$ cat config.mk
export PLATFORM = asap7
export DESIGN_NAME = pipe_stage_reg
export DESIGN_NICKNAME = d
export VERILOG_FILES = /design/src/rtl/pipe_pkg.sv /design/src/rtl/pipe_entry_reg.sv /design/src/rtl/pipe_stage_reg.sv
export SDC_FILE = /design/constraint.sdc
export NUM_CORES = 1
export LEC_CHECK = 0
export ABC_AREA = 1
export ABC_CLOCK_PERIOD_IN_PS = 500
export BUFFER_PORTS_ARGS = -buffer_cell BUFx4_ASAP7_75t_R
export CORE_UTILIZATION = 40
export CORNER = WC
export CTS_CLUSTER_SIZE = 30
export DETAILED_ROUTE_END_ITERATION = 10
export GPL_TIMING_DRIVEN = 0
export SLEW_MARGIN = 20
export SYNTH_ARGS = -nofsm -noshare
export SYNTH_HDL_FRONTEND = slang
export SYNTH_SLANG_ARGS = --single-unit
$ cat constraint.sdc
# times in ps, capacitances in fF
create_clock -name clk -period 500 [get_ports clk]
set_clock_uncertainty 20 [all_clocks]
set_input_delay 25 -clock clk [delete_from_list [all_inputs] [get_ports clk]]
set_output_delay 25 -clock clk [all_outputs]
set_load 5 [all_outputs]
$ cat src/rtl/pipe_pkg.sv
// Shared types for the parametrised pipeline-stage register: state encoding and
// occupancy width.
package pipe_pkg;

   typedef enum logic [1:0] {
      PS_EMPTY = 2'd0,
      PS_BUSY  = 2'd1,
      PS_FULL  = 2'd2
   } pipe_state_t;

   localparam int unsigned OCC_W = 2;

   // Number of entries held in a given state.
   function automatic logic [OCC_W-1:0] occ_of(input pipe_state_t s);
      logic [OCC_W-1:0] occ;
      occ = '0;
      case (s)
         PS_BUSY: occ = 2'd1;
         PS_FULL: occ = 2'd2;
         default: occ = 2'd0;
      endcase
      return occ;
   endfunction

endpackage

$ cat src/rtl/pipe_entry_reg.sv
// Load-enable storage register for one pipeline entry (control + data bundle),
// cleared to zero by the asynchronous active-low reset.
module pipe_entry_reg
   import pipe_pkg::*;
#(
   parameter int unsigned W = 72
) (
   input  logic         clk,
   input  logic         reset_n,
   input  logic         load,
   input  logic [W-1:0] d,
   output logic [W-1:0] q
);

   logic [W-1:0] q_q;

   always_ff @(posedge clk or negedge reset_n) begin
      if (!reset_n) begin
         q_q <= '0;
      end else if (load) begin
         q_q <= d;
      end
   end

   assign q = q_q;

endmodule

$ cat src/rtl/pipe_stage_reg.sv
// Generic pipeline-stage register with valid/ready handshake, synchronous flush
// and an optional skid entry that makes in_ready a decode of registered state.
module pipe_stage_reg
   import pipe_pkg::*;
#(
   parameter int unsigned DATA_W = 64,
   parameter int unsigned CTRL_W = 8,
   parameter bit          SKID   = 1'b1
) (
   input  logic              clk,
   input  logic              reset_n,
   input  logic              flush,
   input  logic              in_valid,
   output logic              in_ready,
   input  logic [CTRL_W-1:0] in_ctrl,
   input  logic [DATA_W-1:0] in_data,
   output logic              out_valid,
   input  logic              out_ready,
   output logic [CTRL_W-1:0] out_ctrl,
   output logic [DATA_W-1:0] out_data,
   output logic [OCC_W-1:0]  occupancy
);

   localparam int unsigned W = CTRL_W + DATA_W;

   pipe_state_t      state_q, state_d;
   logic [OCC_W-1:0] occ_q;
   logic             in_fire, out_fire;
   logic             main_load, skid_load;
   logic [W-1:0]     in_bundle, main_d, main_q, skid_q;

   assign in_bundle = {in_ctrl, in_data};
   assign out_valid = (state_q != PS_EMPTY);
   assign in_fire   = in_valid & in_ready;
   assign out_fire  = out_valid & out_ready;

   generate
      if (SKID) begin : g_in_ready_reg
         assign in_ready = (state_q != PS_FULL);
      end else begin : g_in_ready_comb
         assign in_ready = ~out_valid | out_ready;
      end
   endgenerate

   always_comb begin
      state_d   = state_q;
      main_load = 1'b0;
      skid_load = 1'b0;
      main_d    = in_bundle;
      // Flush wins: entries are dropped, but a transfer in this cycle still handshakes.
      if (flush) begin
         state_d = PS_EMPTY;
      end else begin
         unique case (state_q)
            PS_EMPTY: begin
               if (in_fire) begin
                  state_d   = PS_BUSY;
                  main_load = 1'b1;
               end
            end
            PS_BUSY: begin
               if (in_fire && out_fire) begin
                  main_load = 1'b1;
               end else if (in_fire) begin
                  if (SKID) begin
                     state_d   = PS_FULL;
                     skid_load = 1'b1;
                  end
               end else if (out_fire) begin
                  state_d = PS_EMPTY;
               end
            end
            PS_FULL: begin
               if (out_fire) begin
                  state_d   = PS_BUSY;
                  main_load = 1'b1;
                  main_d    = skid_q;
               end
            end
            default: state_d = PS_EMPTY;
         endcase
      end
   end

   always_ff @(posedge clk or negedge reset_n) begin
      if (!reset_n) begin
         state_q <= PS_EMPTY;
         occ_q   <= '0;
      end else begin
         state_q <= state_d;
         occ_q   <= occ_of(state_d);
      end
   end

   pipe_entry_reg #(
      .W(W)
   ) u_main (
      .clk    (clk),
      .reset_n(reset_n),
      .load   (main_load),
      .d      (main_d),
      .q      (main_q)
   );

   generate
      if (SKID) begin : g_skid
         pipe_entry_reg #(
            .W(W)
         ) u_skid (
            .clk    (clk),
            .reset_n(reset_n),
            .load   (skid_load),
            .d      (in_bundle),
            .q      (skid_q)
         );
      end else begin : g_no_skid
         logic unused_skid_load;
         assign unused_skid_load = skid_load;
         assign skid_q           = '0;
      end
   endgenerate

   // An empty stage must never present live control bits downstream.
   assign out_ctrl  = out_valid ? main_q[W-1:DATA_W] : '0;
   assign out_data  = main_q[DATA_W-1:0];
   assign occupancy = occ_q;

endmodule

* After elaboration in Yosys (flattened, before gate mapping)
Index checks and enable logic that the tools add are counted.
** Storage, ports and cells
- Flip-flop bits (word level) :: 148
- Bits of input ports :: 77
- Logic and storage cells :: 34
** Cells by class
- Equality and inequality tests :: 5
- Muxes and demuxes :: 20
- Bitwise logic cells :: 2
- Reduce and logical (&&, ||, !) cells :: 3
** Operator list (count)
- two-way mux 72 bit :: 3
- two-way mux 2 bit :: 6
- two-way mux 8 bit :: 1
- two-way mux 1 bit :: 7
- one-hot mux 2 bit (3 select lines) :: 1
- equality test 2 x 1 -> 1 bit, second input constant :: 2
- equality test 2 bit, second input constant :: 2
- one-hot mux 2 bit (2 select lines) :: 1
- one-hot mux 1 bit (3 select lines) :: 1
- bitwise AND 1 bit :: 2
- logical NOT 2 bit :: 1
- inequality test 2 bit, second input constant :: 1
- nonzero test 2 bit :: 1
- logical AND 1 bit :: 1

* Logic depth before layout (Yosys ltp)
Gate-level depths: netlist of the first run.
- Depth in word-level cells :: 9
- Gate-level depth with buffers :: 7

* By module
From an unflattened synthesis of the first run, not the netlist that was laid out.
** Unflattened totals
- Cell total of the unflattened synthesis :: 883
- Area total of the unflattened synthesis :: 123.099 µm²
** Modules (own cells, without submodules)
- pipe_entry_reg :: times used 2, cells an instance 305, area an instance 48.391 µm², seq. area each 27.294 µm²
- pipe_stage_reg :: times used 1, cells an instance 273, area an instance 26.317 µm², seq. area each 0.758 µm²

* Worst setup path after synthesis of the first run
Ideal clock, no wire load.
- Path kind :: reg-to-reg
- Start :: register state_q[0]
- End :: register u_main.q_q[38], in the netlist u_main.q[38]
- Arrival time :: 338.4 ps
- Required time :: 441.9 ps
- Path slack :: 103.5 ps
- Stages on the path, launching flop included :: 8
- Period minus slack after synthesis :: 396.5 ps
- Cell sequence :: DFFASRHQNx1 INVx4 NOR2x2 BUFx4f BUFx4f NAND3x1 NAND2x1 OAI21x1
** Between the ends
- Cells in the longest elaborated chain, start to end :: 6
** Ends and longest elaborated chain
- start: declaration :: line pipe_stage_reg.sv:26 : pipe_state_t state_q, state_d;
- start signal: assignment :: line pipe_stage_reg.sv:90 : state_q <= state_d;
- inequality test 2 bit or nonzero test 2 bit (tied branches) :: line pipe_stage_reg.sv:39, pipe_stage_reg.sv:33
- bitwise AND 1 bit (on tied branches) :: line pipe_stage_reg.sv:34, pipe_stage_reg.sv:35
- logical AND 1 bit :: line pipe_stage_reg.sv:62 : if (in_fire && out_fire) begin
- two-way mux 1 bit :: line pipe_stage_reg.sv:62
- one-hot mux 1 bit (3 select lines) :: line pipe_stage_reg.sv:54 : unique case (state_q)
- two-way mux 1 bit :: line pipe_stage_reg.sv:51 : if (flush) begin
- end signal: assignment :: line pipe_entry_reg.sv:19 : q_q <= '0;
- end signal: assignment :: line pipe_entry_reg.sv:21 : q_q <= d;
- end: declaration :: line pipe_entry_reg.sv:15 : logic [W-1:0] q_q;
Parallel ways exist; a longest one is shown, timed or not.
A chain may end at the register's enable or synchronous reset.

==> impl_metrics.env, run 1 <==
export IMPL_cts_buffers=17
export IMPL_r2r_cells=9
export IMPL_seq_power_share_pct=39.4
export IMPL_grt_pass1_wl_mm=4.434
export IMPL_end_kind="flip-flop"
export IMPL_finalSetupViolations=0
export IMPL_final_cell_mix="BUFx2 (385), NAND2x1 (216), BUFx4 (152)"
export IMPL_min_from="in_data[35]"
export IMPL_ys_warn_count=1
export IMPL_p_sw_w=0.0003107
export IMPL_grt_max_degree=52
export IMPL_yosys_area_share_simple_pct=25.42
export IMPL_critPathSlowestCell="DFFASRHQNx1"
export IMPL_htreeDepth=4
export IMPL_drtIter0Drc=109
export IMPL_power_w=0.0009337
export IMPL_wl_m4_um=205
export IMPL_area_delta_synth_final_pct=42.53
export IMPL_gr_total_overflow=0
export IMPL_crit_chain="BUFx2 -> NAND2x2 -> NOR2x1 -> AND2x4 -> BUFx12f -> BUFx12f -> BUFx6f -> OAI21x1 -> BUFx2"
export IMPL_place_detailed_hpwl_mm=1.910
export IMPL_track_usage_pct=8.804
export IMPL_clk_latency_ps=125
export IMPL_crit_buf_inv=5
export IMPL_ios=153
export IMPL_port_buffers=152
export IMPL_cts_tree="built"
export IMPL_synth_compound_area_share_pct=18.35
export IMPL_power_density_nw_per_um2=5135
export IMPL_fmax_mhz=2124
export IMPL_rsz0062_at_grt="no"
export IMPL_hold_path_class="in2reg"
export IMPL_synth_xor_area_share_pct=0
export IMPL_whs_endpoint="u_main.q[35]$_DFFE_PN0P_"
export IMPL_place_ws_ps=70.19
export IMPL_worst_pin_slew_ps=138.3
export IMPL_critical_path_startpoint_type="flip-flop"
export IMPL_core_um2=312.7
export IMPL_status="finished clean"
export IMPL_reg2reg_from="occupancy[1]$_DFF_PN0_"
export IMPL_fillers=1807
export IMPL_ant_nets=0
export IMPL_synth_distinct_cells=21
export IMPL_start_util_pct=40.79
export IMPL_wl_m2_mm=1.096
export IMPL_whs_ps=4.676
export IMPL_grt_pass1_vias=9081
export IMPL_p_leak_nw=1956
export IMPL_die_area_um2=394.3
export IMPL_remaining_drc_errors=0
export IMPL_pwr_share_comb_pct=34.8
export IMPL_clock_power_share_pct=25.8
export IMPL_clock_path_buffers=2
export IMPL_gp_congestion=0.5157
export IMPL_final_area_um2=181.8
export IMPL_rows=65
export IMPL_cp_max_fo=10
export IMPL_die_x_um=19.86
export IMPL_nets=1585
export IMPL_avgSynthCellArea_um2=0.1455
export IMPL_path_class="reg2reg"
export IMPL_cp_top_family="buffers and inverters"
export IMPL_synth_cells=877
export IMPL_hold_path_depth=6
export IMPL_syn_area_um2=127.6
export IMPL_wl_per_cell_um=1.684
export IMPL_die_y_um=19.86
export IMPL_intPower_w=0.0006211
export IMPL_drive_gt1_share_pct=42.03
export IMPL_postLayoutSetupSlackWorst_ps=29.16
export IMPL_slowest_delay_ps=122
export IMPL_vias=9522
export IMPL_cp_required_ps=571
export IMPL_fin_crit_sh_pct=94.17
export IMPL_slew_headroom_pct=56.79
export IMPL_drt_total_wl_mm=2.775
export IMPL_drt_first_pass_iters=4
export IMPL_critical_path_arrival_ps=542
export IMPL_drv_slew=0
export IMPL_root_buffer="BUFx4"
export IMPL_placed_cell_area_um2=154.4
export IMPL_finalHoldViolCount=0
export IMPL_rrSetupSlack_ps=29
export IMPL_clk_pin_slew_worst_paths_ps=24
export IMPL_fin_tns_setup_ps=0
export IMPL_synth_seq_cells=146
export IMPL_final_common_cell="BUFx2"
export IMPL_synth_comb_area_leader="simple AND/OR/NAND/NOR gates"
export IMPL_synthAdderAreaFrac_pct=0
export IMPL_m3_length_mm=1.374
export IMPL_cts_sinks=146
export IMPL_seq_area_frac_synth_pct=43.38
export IMPL_min_period_ps=470.8
export IMPL_viasPerCell=5.778
export IMPL_antenna_cells=0
export IMPL_swShare_pct=33.27
export IMPL_r2r_end="g_skid.u_skid.q[65]$_DFFE_PN0P_"
export IMPL_vdd_drop_max_mv=2.106
export IMPL_maxCapViolations=0
stage by stage:
step | std cells | util, %
finish | 1648 | 58.14
global route | 1648 | 58.14
CTS | 1606 | 57.16
detailed placement | 1307 | 49.36
global placement | 1304 | 48.99
floorplan | 1022 | -
worst reg2reg max path, delay by kind of cell, from the launching register on:
kind | cells | stage delay [ps]
AOI/OAI and AO/OA | 1 | 22
DFF | 1 | 122
buffers and inverters | 5 | 198
and+or+nand+nor | 3 | 77
power groups by stage:
| stage | sequential (W) | clock (W) | combinational [W] |
|---|---|---|---|
| 5_1_grt | 0.000372 | 0.000253 | 0.000341 |
| 3_5_place_dp | 0.000373 | 0 | 0.000268 |
| 6_report | 0.000368 | 0.000241 | 0.000325 |
| 2_1_floorplan | 0.000369 | 0 | 0.000190 |
| 4_1_cts | 0.000368 | 0.000246 | 0.000320 |
| 3_3_place_gp | 0.000373 | 0 | 0.000264 |
cell families after synthesis:
logic type / count (synthesis)
and+or+nand+nor: 307
AOI/OAI and AO/OA: 219
buffers and inverters: 204
DFF: 146
other: 1
cell type report:
cell class / count / area, µm² / share of cell area, %
buffer: 126 / 12.80 / 7.040
clock buffer: 21 / 4.024 / 2.213
clock inverter: 8 / 0.6561 / 0.3608
inverter: 77 / 3.426 / 1.884
multi-input combinational: 526 / 55.90 / 30.74
sequential: 146 / 55.35 / 30.44
tap: 130 / 3.791 / 2.085
tie: 146 / 6.386 / 3.512
timing repair buffer: 468 / 39.50 / 21.72
flip-flops by register name (all words and copies together), names as in the netlist:
name	flops
g_skid.u_skid.q	72
u_main.q	72
occupancy	1
state_q	1
cell usage after synthesis (all sizes together):
master	number	share of area, %
NAND2	218	15
OR4	1	0.080
AO21	73	5.0
INV	77	2.7
NOR2	6	0.50
TIEHI	1	0.034
DFFASRHQN	146	43
NOR3	1	0.13
AND2	9	0.66
OAI21	146	13
BUF	127	10
NAND3	72	9.1
layer usage:
layer	track usage (%)	part of all wire, %	up-vias
M7	0	0	-
M6	0	0	0
M5	2.300	3.6	0
M4	2.463	7.4	100
M3	18.06	50	385
M2	20.14	39	5193
M1	-	-	3844
what timing repair did:
action / CTS / global route
hold endpoints to repair: 292 / 27
setup endpoints to repair: 4 / 9
gates resized for setup: 0 / 1
setup buffers: 2 / 0
hold buffers: 268 / 43
gates cloned: 0 / 0
worst max path at each step:
| stage | from | end | slack (ps) | depth (start not counted) |
|---|---|---|---|---|
| global placement | occupancy[1]$_DFF_PN0_ | u_main.q[45]$_DFFE_PN0P_ | 73 | 7 |
| finish | occupancy[1]$_DFF_PN0_ | g_skid.u_skid.q[65]$_DFFE_PN0P_ | 29 | 9 |
| global route | occupancy[1]$_DFF_PN0_ | in_ready | 10 | 4 |
| floorplan | state_q[0]$_DFF_PN0_ | u_main.q[38]$_DFFE_PN0P_ | 104 | 7 |
| CTS | state_q[0]$_DFF_PN0_ | in_ready | 1 | 6 |
| detailed placement | occupancy[1]$_DFF_PN0_ | u_main.q[45]$_DFFE_PN0P_ | 70 | 7 |
(Power assumes the default switching activity.)
==> inputs of run 2 (changes only) <==
ABC_AREA = unset   (was 1)
==> run 2 against run 1 <==
Non-clock buffer count down 50; final cell count is 2.9% lower; critical path depth fell by 2; setup slack worse by 14 ps; sequential power hardly changed; core utilization down 0.48 points; sequential cell count is the same; routed wire length increased by 5.0%; sequential share of layout area increased by 2.6 points.
==> impl_metrics.env, run 2 <==
export IMPL_crit_chain="BUFx3 -> OA211x2 -> AO21x1 -> BUFx6f -> NAND2x2 -> BUFx6f -> OA21x2"
export IMPL_cts_tree="built"
export IMPL_vias=9836
export IMPL_root_buffer="BUFx4"
export IMPL_yosysTopAreaCell="DFFASRHQNx1"
export IMPL_cp_required_ps=572
export IMPL_critPathMostFrequentCell="BUFx6f"
export IMPL_avgSynthCellArea_um2=0.1311
export IMPL_track_usage_pct=9.849
export IMPL_fillers=1632
export IMPL_clk_pin_slew_worst_paths_ps=25
export IMPL_synth_top_area_share_pct=47.16
export IMPL_fin_crit_sh_pct=96.95
export IMPL_die_x_um=19.13
export IMPL_drt_total_wl_mm=2.913
export IMPL_p_leak_nw=1738
export IMPL_whs_endpoint="g_skid.u_skid.q[52]$_DFFE_PN0P_"
export IMPL_viasPerCell=6.148
export IMPL_cp_top_family="buffers and inverters"
export IMPL_wl_per_cell_um=1.821
export IMPL_cts_buffers=17
export IMPL_synth_area_leaders="DFFASRHQNx1 (47%), OA21x2 (13%), AO21x1 (11%)"
export IMPL_rsz0062_at_grt="no"
export IMPL_postLayoutSetupSlackWorst_ps=15.26
export IMPL_nets=1538
export IMPL_remaining_drc_errors=0
export IMPL_grt_pass1_wl_mm=4.629
export IMPL_htreeDepth=4
export IMPL_power_density_nw_per_um2=6000
export IMPL_place_detailed_hpwl_mm=1.995
export IMPL_slowest_delay_ps=103
export IMPL_ys_flop_type="DFFASRHQNx1"
export IMPL_antenna_cells=0
export IMPL_ios=153
export IMPL_slew_headroom_pct=65.59
export IMPL_end_kind="flip-flop"
export IMPL_ant_nets=0
export IMPL_drive_gt1_share_pct=49.39
export IMPL_finalHoldViolCount=0
export IMPL_rows=63
export IMPL_synthArstFlopShare_pct=100.0
export IMPL_grt_pass1_vias=9368
export IMPL_r2r_cells=7
export IMPL_cp_depth=7
export IMPL_core_um2=290.3
export IMPL_clock_path_buffers=2
export IMPL_die_y_um=19.13
export IMPL_drt_first_pass_iters=3
export IMPL_worst_pin_slew_ps=110.1
export IMPL_synth_cells=895
export IMPL_rrSetupSlack_ps=15
export IMPL_place_inst=1321
export IMPL_synthTopCellsByCount="INVx1 (147), AO21x1 (146), DFFASRHQNx1 (146)"
export IMPL_min_period_ps=484.7
export IMPL_critical_path_arrival_ps=556
export IMPL_status="finished clean"
export IMPL_port_buffers=152
export IMPL_stdcell_count=1600
export IMPL_gp_congestion=0.5370
export IMPL_die_area_um2=365.9
export IMPL_synth_most_common_cell="INVx1"
export IMPL_synth_distinct_cells=18
export IMPL_finalSetupViolations=0
export IMPL_final_common_cell="BUFx2"
export IMPL_reg2reg_from="occupancy[1]$_DFF_PN0_"
export IMPL_start_util_pct=40.43
export IMPL_hold_path_class="in2reg"
export IMPL_final_cell_mix="BUFx2 (370), BUFx4 (152)"
export IMPL_cp_max_fo=10
export IMPL_syn_area_um2=117.4
export IMPL_grt_max_degree=55
export IMPL_synth_seq_cells=146
export IMPL_critPathSlowestCell="DFFASRHQNx1"
export IMPL_fmax_mhz=2063
export IMPL_maxCapViolations=0
export IMPL_drtIter0Drc=117
export IMPL_gr_total_overflow=0
export IMPL_critical_path_startpoint_type="flip-flop"
export IMPL_min_from="in_data[52]"
export IMPL_ys_warn_count=1
export IMPL_wl_m4_um=233
export IMPL_clk_latency_ps=126
export IMPL_r2r_end="u_main.q[42]$_DFFE_PN0P_"
export IMPL_place_ws_ps=26.94
export IMPL_crit_buf_inv=3
export IMPL_area_delta_synth_final_pct=42.60
export IMPL_fin_tns_setup_ps=0
export IMPL_wl_m2_mm=1.161
export IMPL_vdd_drop_max_mv=2.465
export IMPL_drv_slew=0
export IMPL_hold_path_depth=5
export IMPL_m3_length_mm=1.432
export IMPL_seq_area_frac_synth_pct=47.16
export IMPL_cts_sinks=146
export IMPL_path_class="reg2reg"
==> run 2: cell types whose count changed in the layout (fill, tap and decap cells not counted), moves of 71 or more <==
cell	change
INVx1	+71
OA21x2	+145
NAND2x1	-140
AND5x1	+72
OAI21x1	-145
AO21x1	+73
NAND3x1	-72
==> run 2: final cells by class <==
type	count	area, µm²	area share (%)
sequential	146	55.35	33.07
multi-input combinational	457	44.40	26.53
timing repair buffer	403	35.09	20.97
buffer	141	11.05	6.604
inverter	149	6.561	3.921
tie	146	6.386	3.816
clock buffer	21	3.864	2.309
tap	126	3.674	2.196
clock inverter	11	0.9769	0.5837
==> run 2: kinds of logic after synthesis <==
group / share of synthesized area [%]
AO/OA/AOI/OAI: 23.69
buffers and inverters: 15.02
flip-flops: 47.16
other: 0.03727
AND/OR/NAND/NOR: 14.09
==> run 2: stage by stage <==
stage | area (µm²) | total power, W | utilization (%) | hold slack, ps
floorplan | 123.7 | 0.0006207 | - | -23.25
global placement | 142.9 | 0.0007058 | 49.23 | 40.23
detailed placement | 144.3 | 0.0007098 | 49.70 | 39.45
CTS | 165.9 | 0.001006 | 57.16 | 0.4238
global route | 167.3 | 0.001038 | 57.66 | 0.01603
finish | 167.3 | 0.001004 | 57.66 | 5.451
==> run 2: layer usage <==
layer | track usage [%] | vias to the layer above | share of wire [%]
M6 | 0 | 0 | 0
M7 | 0 | - | 0
M1 | - | 3906 | -
M5 | 2.476 | 0 | 3.0
M3 | 20.30 | 479 | 49
M4 | 2.571 | 101 | 8.0
M2 | 22.75 | 5350 | 40
==> run 2: worst max path at each step <==
stage                                 from                        to
global route          state_q[0]$_DFF_PN0_  u_main.q[44]$_DFFE_PN0P_
detailed placement  occupancy[1]$_DFF_PN0_  u_main.q[44]$_DFFE_PN0P_
CTS                 occupancy[1]$_DFF_PN0_                  in_ready
global placement    occupancy[1]$_DFF_PN0_  u_main.q[45]$_DFFE_PN0P_
floorplan           occupancy[1]$_DFF_PN0_  u_main.q[37]$_DFFE_PN0P_
finish              occupancy[1]$_DFF_PN0_  u_main.q[42]$_DFFE_PN0P_
==> run 2: tightest hold or removal path: stages <==
cell    delay (ps)
BUFx2           23
BUFx4           37
BUFx2           30
OA21x2          34
BUFx2           26
==> run 2: what timing repair did <==
action                                  4_1_cts  5_1_grt
setup buffers                                 2        1
pin swaps                                     0        1
gates cloned                                  0        0
endpoints found under the setup margin       10        3
endpoints found under the hold margin       246       18
hold buffers                                227       18
==> run 2: where the power goes <==
group | leakage, nW | total [W] | switching, W | internal, W
registers | 394 | 0.000371 | 0.0000333 | 0.000338
clock network | 93.9 | 0.000244 | 0.000111 | 0.000133
logic | 1250 | 0.000389 | 0.000168 | 0.000220
total | 1740 | 0.00100 | 0.000312 | 0.000690
==> inputs of run 3 (changes only) <==
SETUP_SLACK_MARGIN = 20.0   (was unset)
==> run 3 against run 2 <==
Largest cell class unchanged; largest power group unchanged; via count increased by 0.92%; clock-buffer cell count unchanged; non-clock buffer count increased by 4; clock power about the same; global-route usage about the same; sequential power about the same; die area unchanged; combinational power about the same; final cell count increased by 0.25%; maximum frequency increased by 2.3%.
==> impl_metrics.env, run 3 (synthesis gave the netlist of run 2 again) <==
export IMPL_status="finished clean"
export IMPL_clk_pin_slew_worst_paths_ps=25
export IMPL_worst_pin_slew_ps=118.3
export IMPL_gr_total_overflow=0
export IMPL_die_y_um=19.13
export IMPL_fin_tns_setup_ps=0
export IMPL_grt_pass1_vias=9331
export IMPL_drt_total_wl_mm=2.923
export IMPL_drv_slew=0
export IMPL_grt_max_degree=55
export IMPL_power_density_nw_per_um2=5963
export IMPL_die_x_um=19.13
export IMPL_crit_chain="BUFx3 -> OA211x2 -> AO21x1 -> BUFx6f -> NAND2x2 -> BUFx2 -> BUFx6f -> OA21x2"
export IMPL_finalHoldViolCount=0
export IMPL_critPathMostFrequentCell="BUFx6f"
export IMPL_crit_buf_inv=4
export IMPL_critical_path_startpoint_type="flip-flop"
export IMPL_ios=153
export IMPL_cp_top_family="buffers and inverters"
export IMPL_fmax_mhz=2110
export IMPL_path_class="reg2reg"
export IMPL_cts_buffers=17
export IMPL_cts_sinks=146
export IMPL_nets=1542
export IMPL_cp_max_fo=10
export IMPL_die_area_um2=365.9
export IMPL_port_buffers=152
export IMPL_wl_per_cell_um=1.822
export IMPL_rows=63
export IMPL_rsz0062_at_grt="yes"
export IMPL_drtIter0Drc=95
export IMPL_m3_length_mm=1.431
export IMPL_maxCapViolations=0
export IMPL_finalSetupViolations=0
export IMPL_antenna_cells=0
export IMPL_postLayoutSetupSlackWorst_ps=26.15
export IMPL_place_detailed_hpwl_mm=1.995
export IMPL_ant_nets=0
export IMPL_core_um2=290.3
export IMPL_clock_path_buffers=2
export IMPL_drt_first_pass_iters=4
export IMPL_clk_latency_ps=127
export IMPL_drive_gt1_share_pct=49.53
export IMPL_fin_crit_sh_pct=94.77
export IMPL_remaining_drc_errors=0
export IMPL_grt_pass1_wl_mm=4.622
export IMPL_vdd_drop_max_mv=2.468
export IMPL_wl_m4_um=230
export IMPL_viasPerCell=6.188
export IMPL_start_util_pct=40.43
export IMPL_gp_congestion=0.5370
export IMPL_final_cell_mix="BUFx2 (372), BUFx4 (152)"
export IMPL_track_usage_pct=9.838
export IMPL_slowest_delay_ps=102
export IMPL_vias=9926
export IMPL_wl_m2_mm=1.173
export IMPL_fillers=1636
export IMPL_final_util_pct=57.81
export IMPL_final_common_cell="BUFx2"
export IMPL_top_layer="M5"
export IMPL_cp_required_ps=572
export IMPL_htreeDepth=4
export IMPL_area_delta_synth_final_pct=42.98
export IMPL_critPathSlowestCell="DFFASRHQNx1"
export IMPL_slew_headroom_pct=63.03
export IMPL_min_period_ps=473.8
export IMPL_hold_path_class="in2reg"
export IMPL_cts_tree="built"
export IMPL_p_leak_nw=1745
export IMPL_place_ws_ps=26.94
export IMPL_root_buffer="BUFx4"
export IMPL_critical_path_arrival_ps=546
export IMPL_end_kind="flip-flop"
## run 3: cell count changes in the layout (fill, tap and decap cells not counted), sizes merged
cell  change
BUF       +4
## run 3: per-stage QoR
stage               cell area [µm²]  hold WS, ps  total power [W]  cells
floorplan                     123.7       -23.25        0.0006207   1040
global placement              142.9        40.23        0.0007058   1318
detailed placement            144.3        39.45        0.0007098   1321
CTS                           166.0       0.4238         0.001002   1581
global route                  167.8      0.01603         0.001034   1604
finish                        167.8        5.314         0.001001   1604
## run 3: repair_timing
| action | in CTS | in global routing |
|---|---|---|
| pin swaps | 0 | 1 |
| cloned | 0 | 1 |
| hold buffers | 227 | 18 |
| endpoints found under the hold margin | 246 | 18 |
| setup buffers | 2 | 5 |
| endpoints found under the setup margin | 11 | 118 |
## run 3: final timing paths
check | to | start | slack, ps | cells past startpoint
worst max-delay path | u_main.q[71]$_DFFE_PN0P_ | state_q[0]$_DFF_PN0_ | 26 | 8
worst max register to register | u_main.q[71]$_DFFE_PN0P_ | state_q[0]$_DFF_PN0_ | 26 | 8
worst min register to register | g_skid.u_skid.q[12]$_DFFE_PN0P_ | g_skid.u_skid.q[12]$_DFFE_PN0P_ | 83 | 2
worst min-delay path | g_skid.u_skid.q[1]$_DFFE_PN0P_ | in_data[1] | 5 | 5
min in group asynchronous | g_skid.u_skid.q[2]$_DFFE_PN0P_ | reset_n | 13 | 6
max in group asynchronous | g_skid.u_skid.q[34]$_DFFE_PN0P_ | reset_n | 340 | 7
## run 3: tightest hold or removal path: stages
cell and delay (ps):
BUFx2 23, BUFx4 37, BUFx2 30, OA21x2 35
BUFx2 26
## run 3: final cells by class
type | count | area (µm²) | share of cell area (%)
flip-flops and latches | 146 | 55.35 | 32.99
multi-input cells | 457 | 44.40 | 26.46
repair buffers | 408 | 35.56 | 21.19
plain buffers | 140 | 11.02 | 6.569
inverters | 149 | 6.561 | 3.910
tie cells | 146 | 6.386 | 3.806
clock buffers | 21 | 3.864 | 2.303
well taps | 126 | 3.674 | 2.190
clock inverters | 11 | 0.9769 | 0.5822
## run 3: metal layers
layer  track usage [%]  up-vias
M7                   0        -
M6                   0        0
M5               2.476        0
M4               2.593      101
M3               20.24      491
M2               22.74     5420
M1                   -     3914
## run 3: report_power, final
group	total (W)	leakage, nW	switching (W)	internal [W]
clock network	0.000244	93.9	0.000111	0.000133
registers	0.000371	394	0.0000334	0.000338
logic	0.000386	1260	0.000167	0.000217
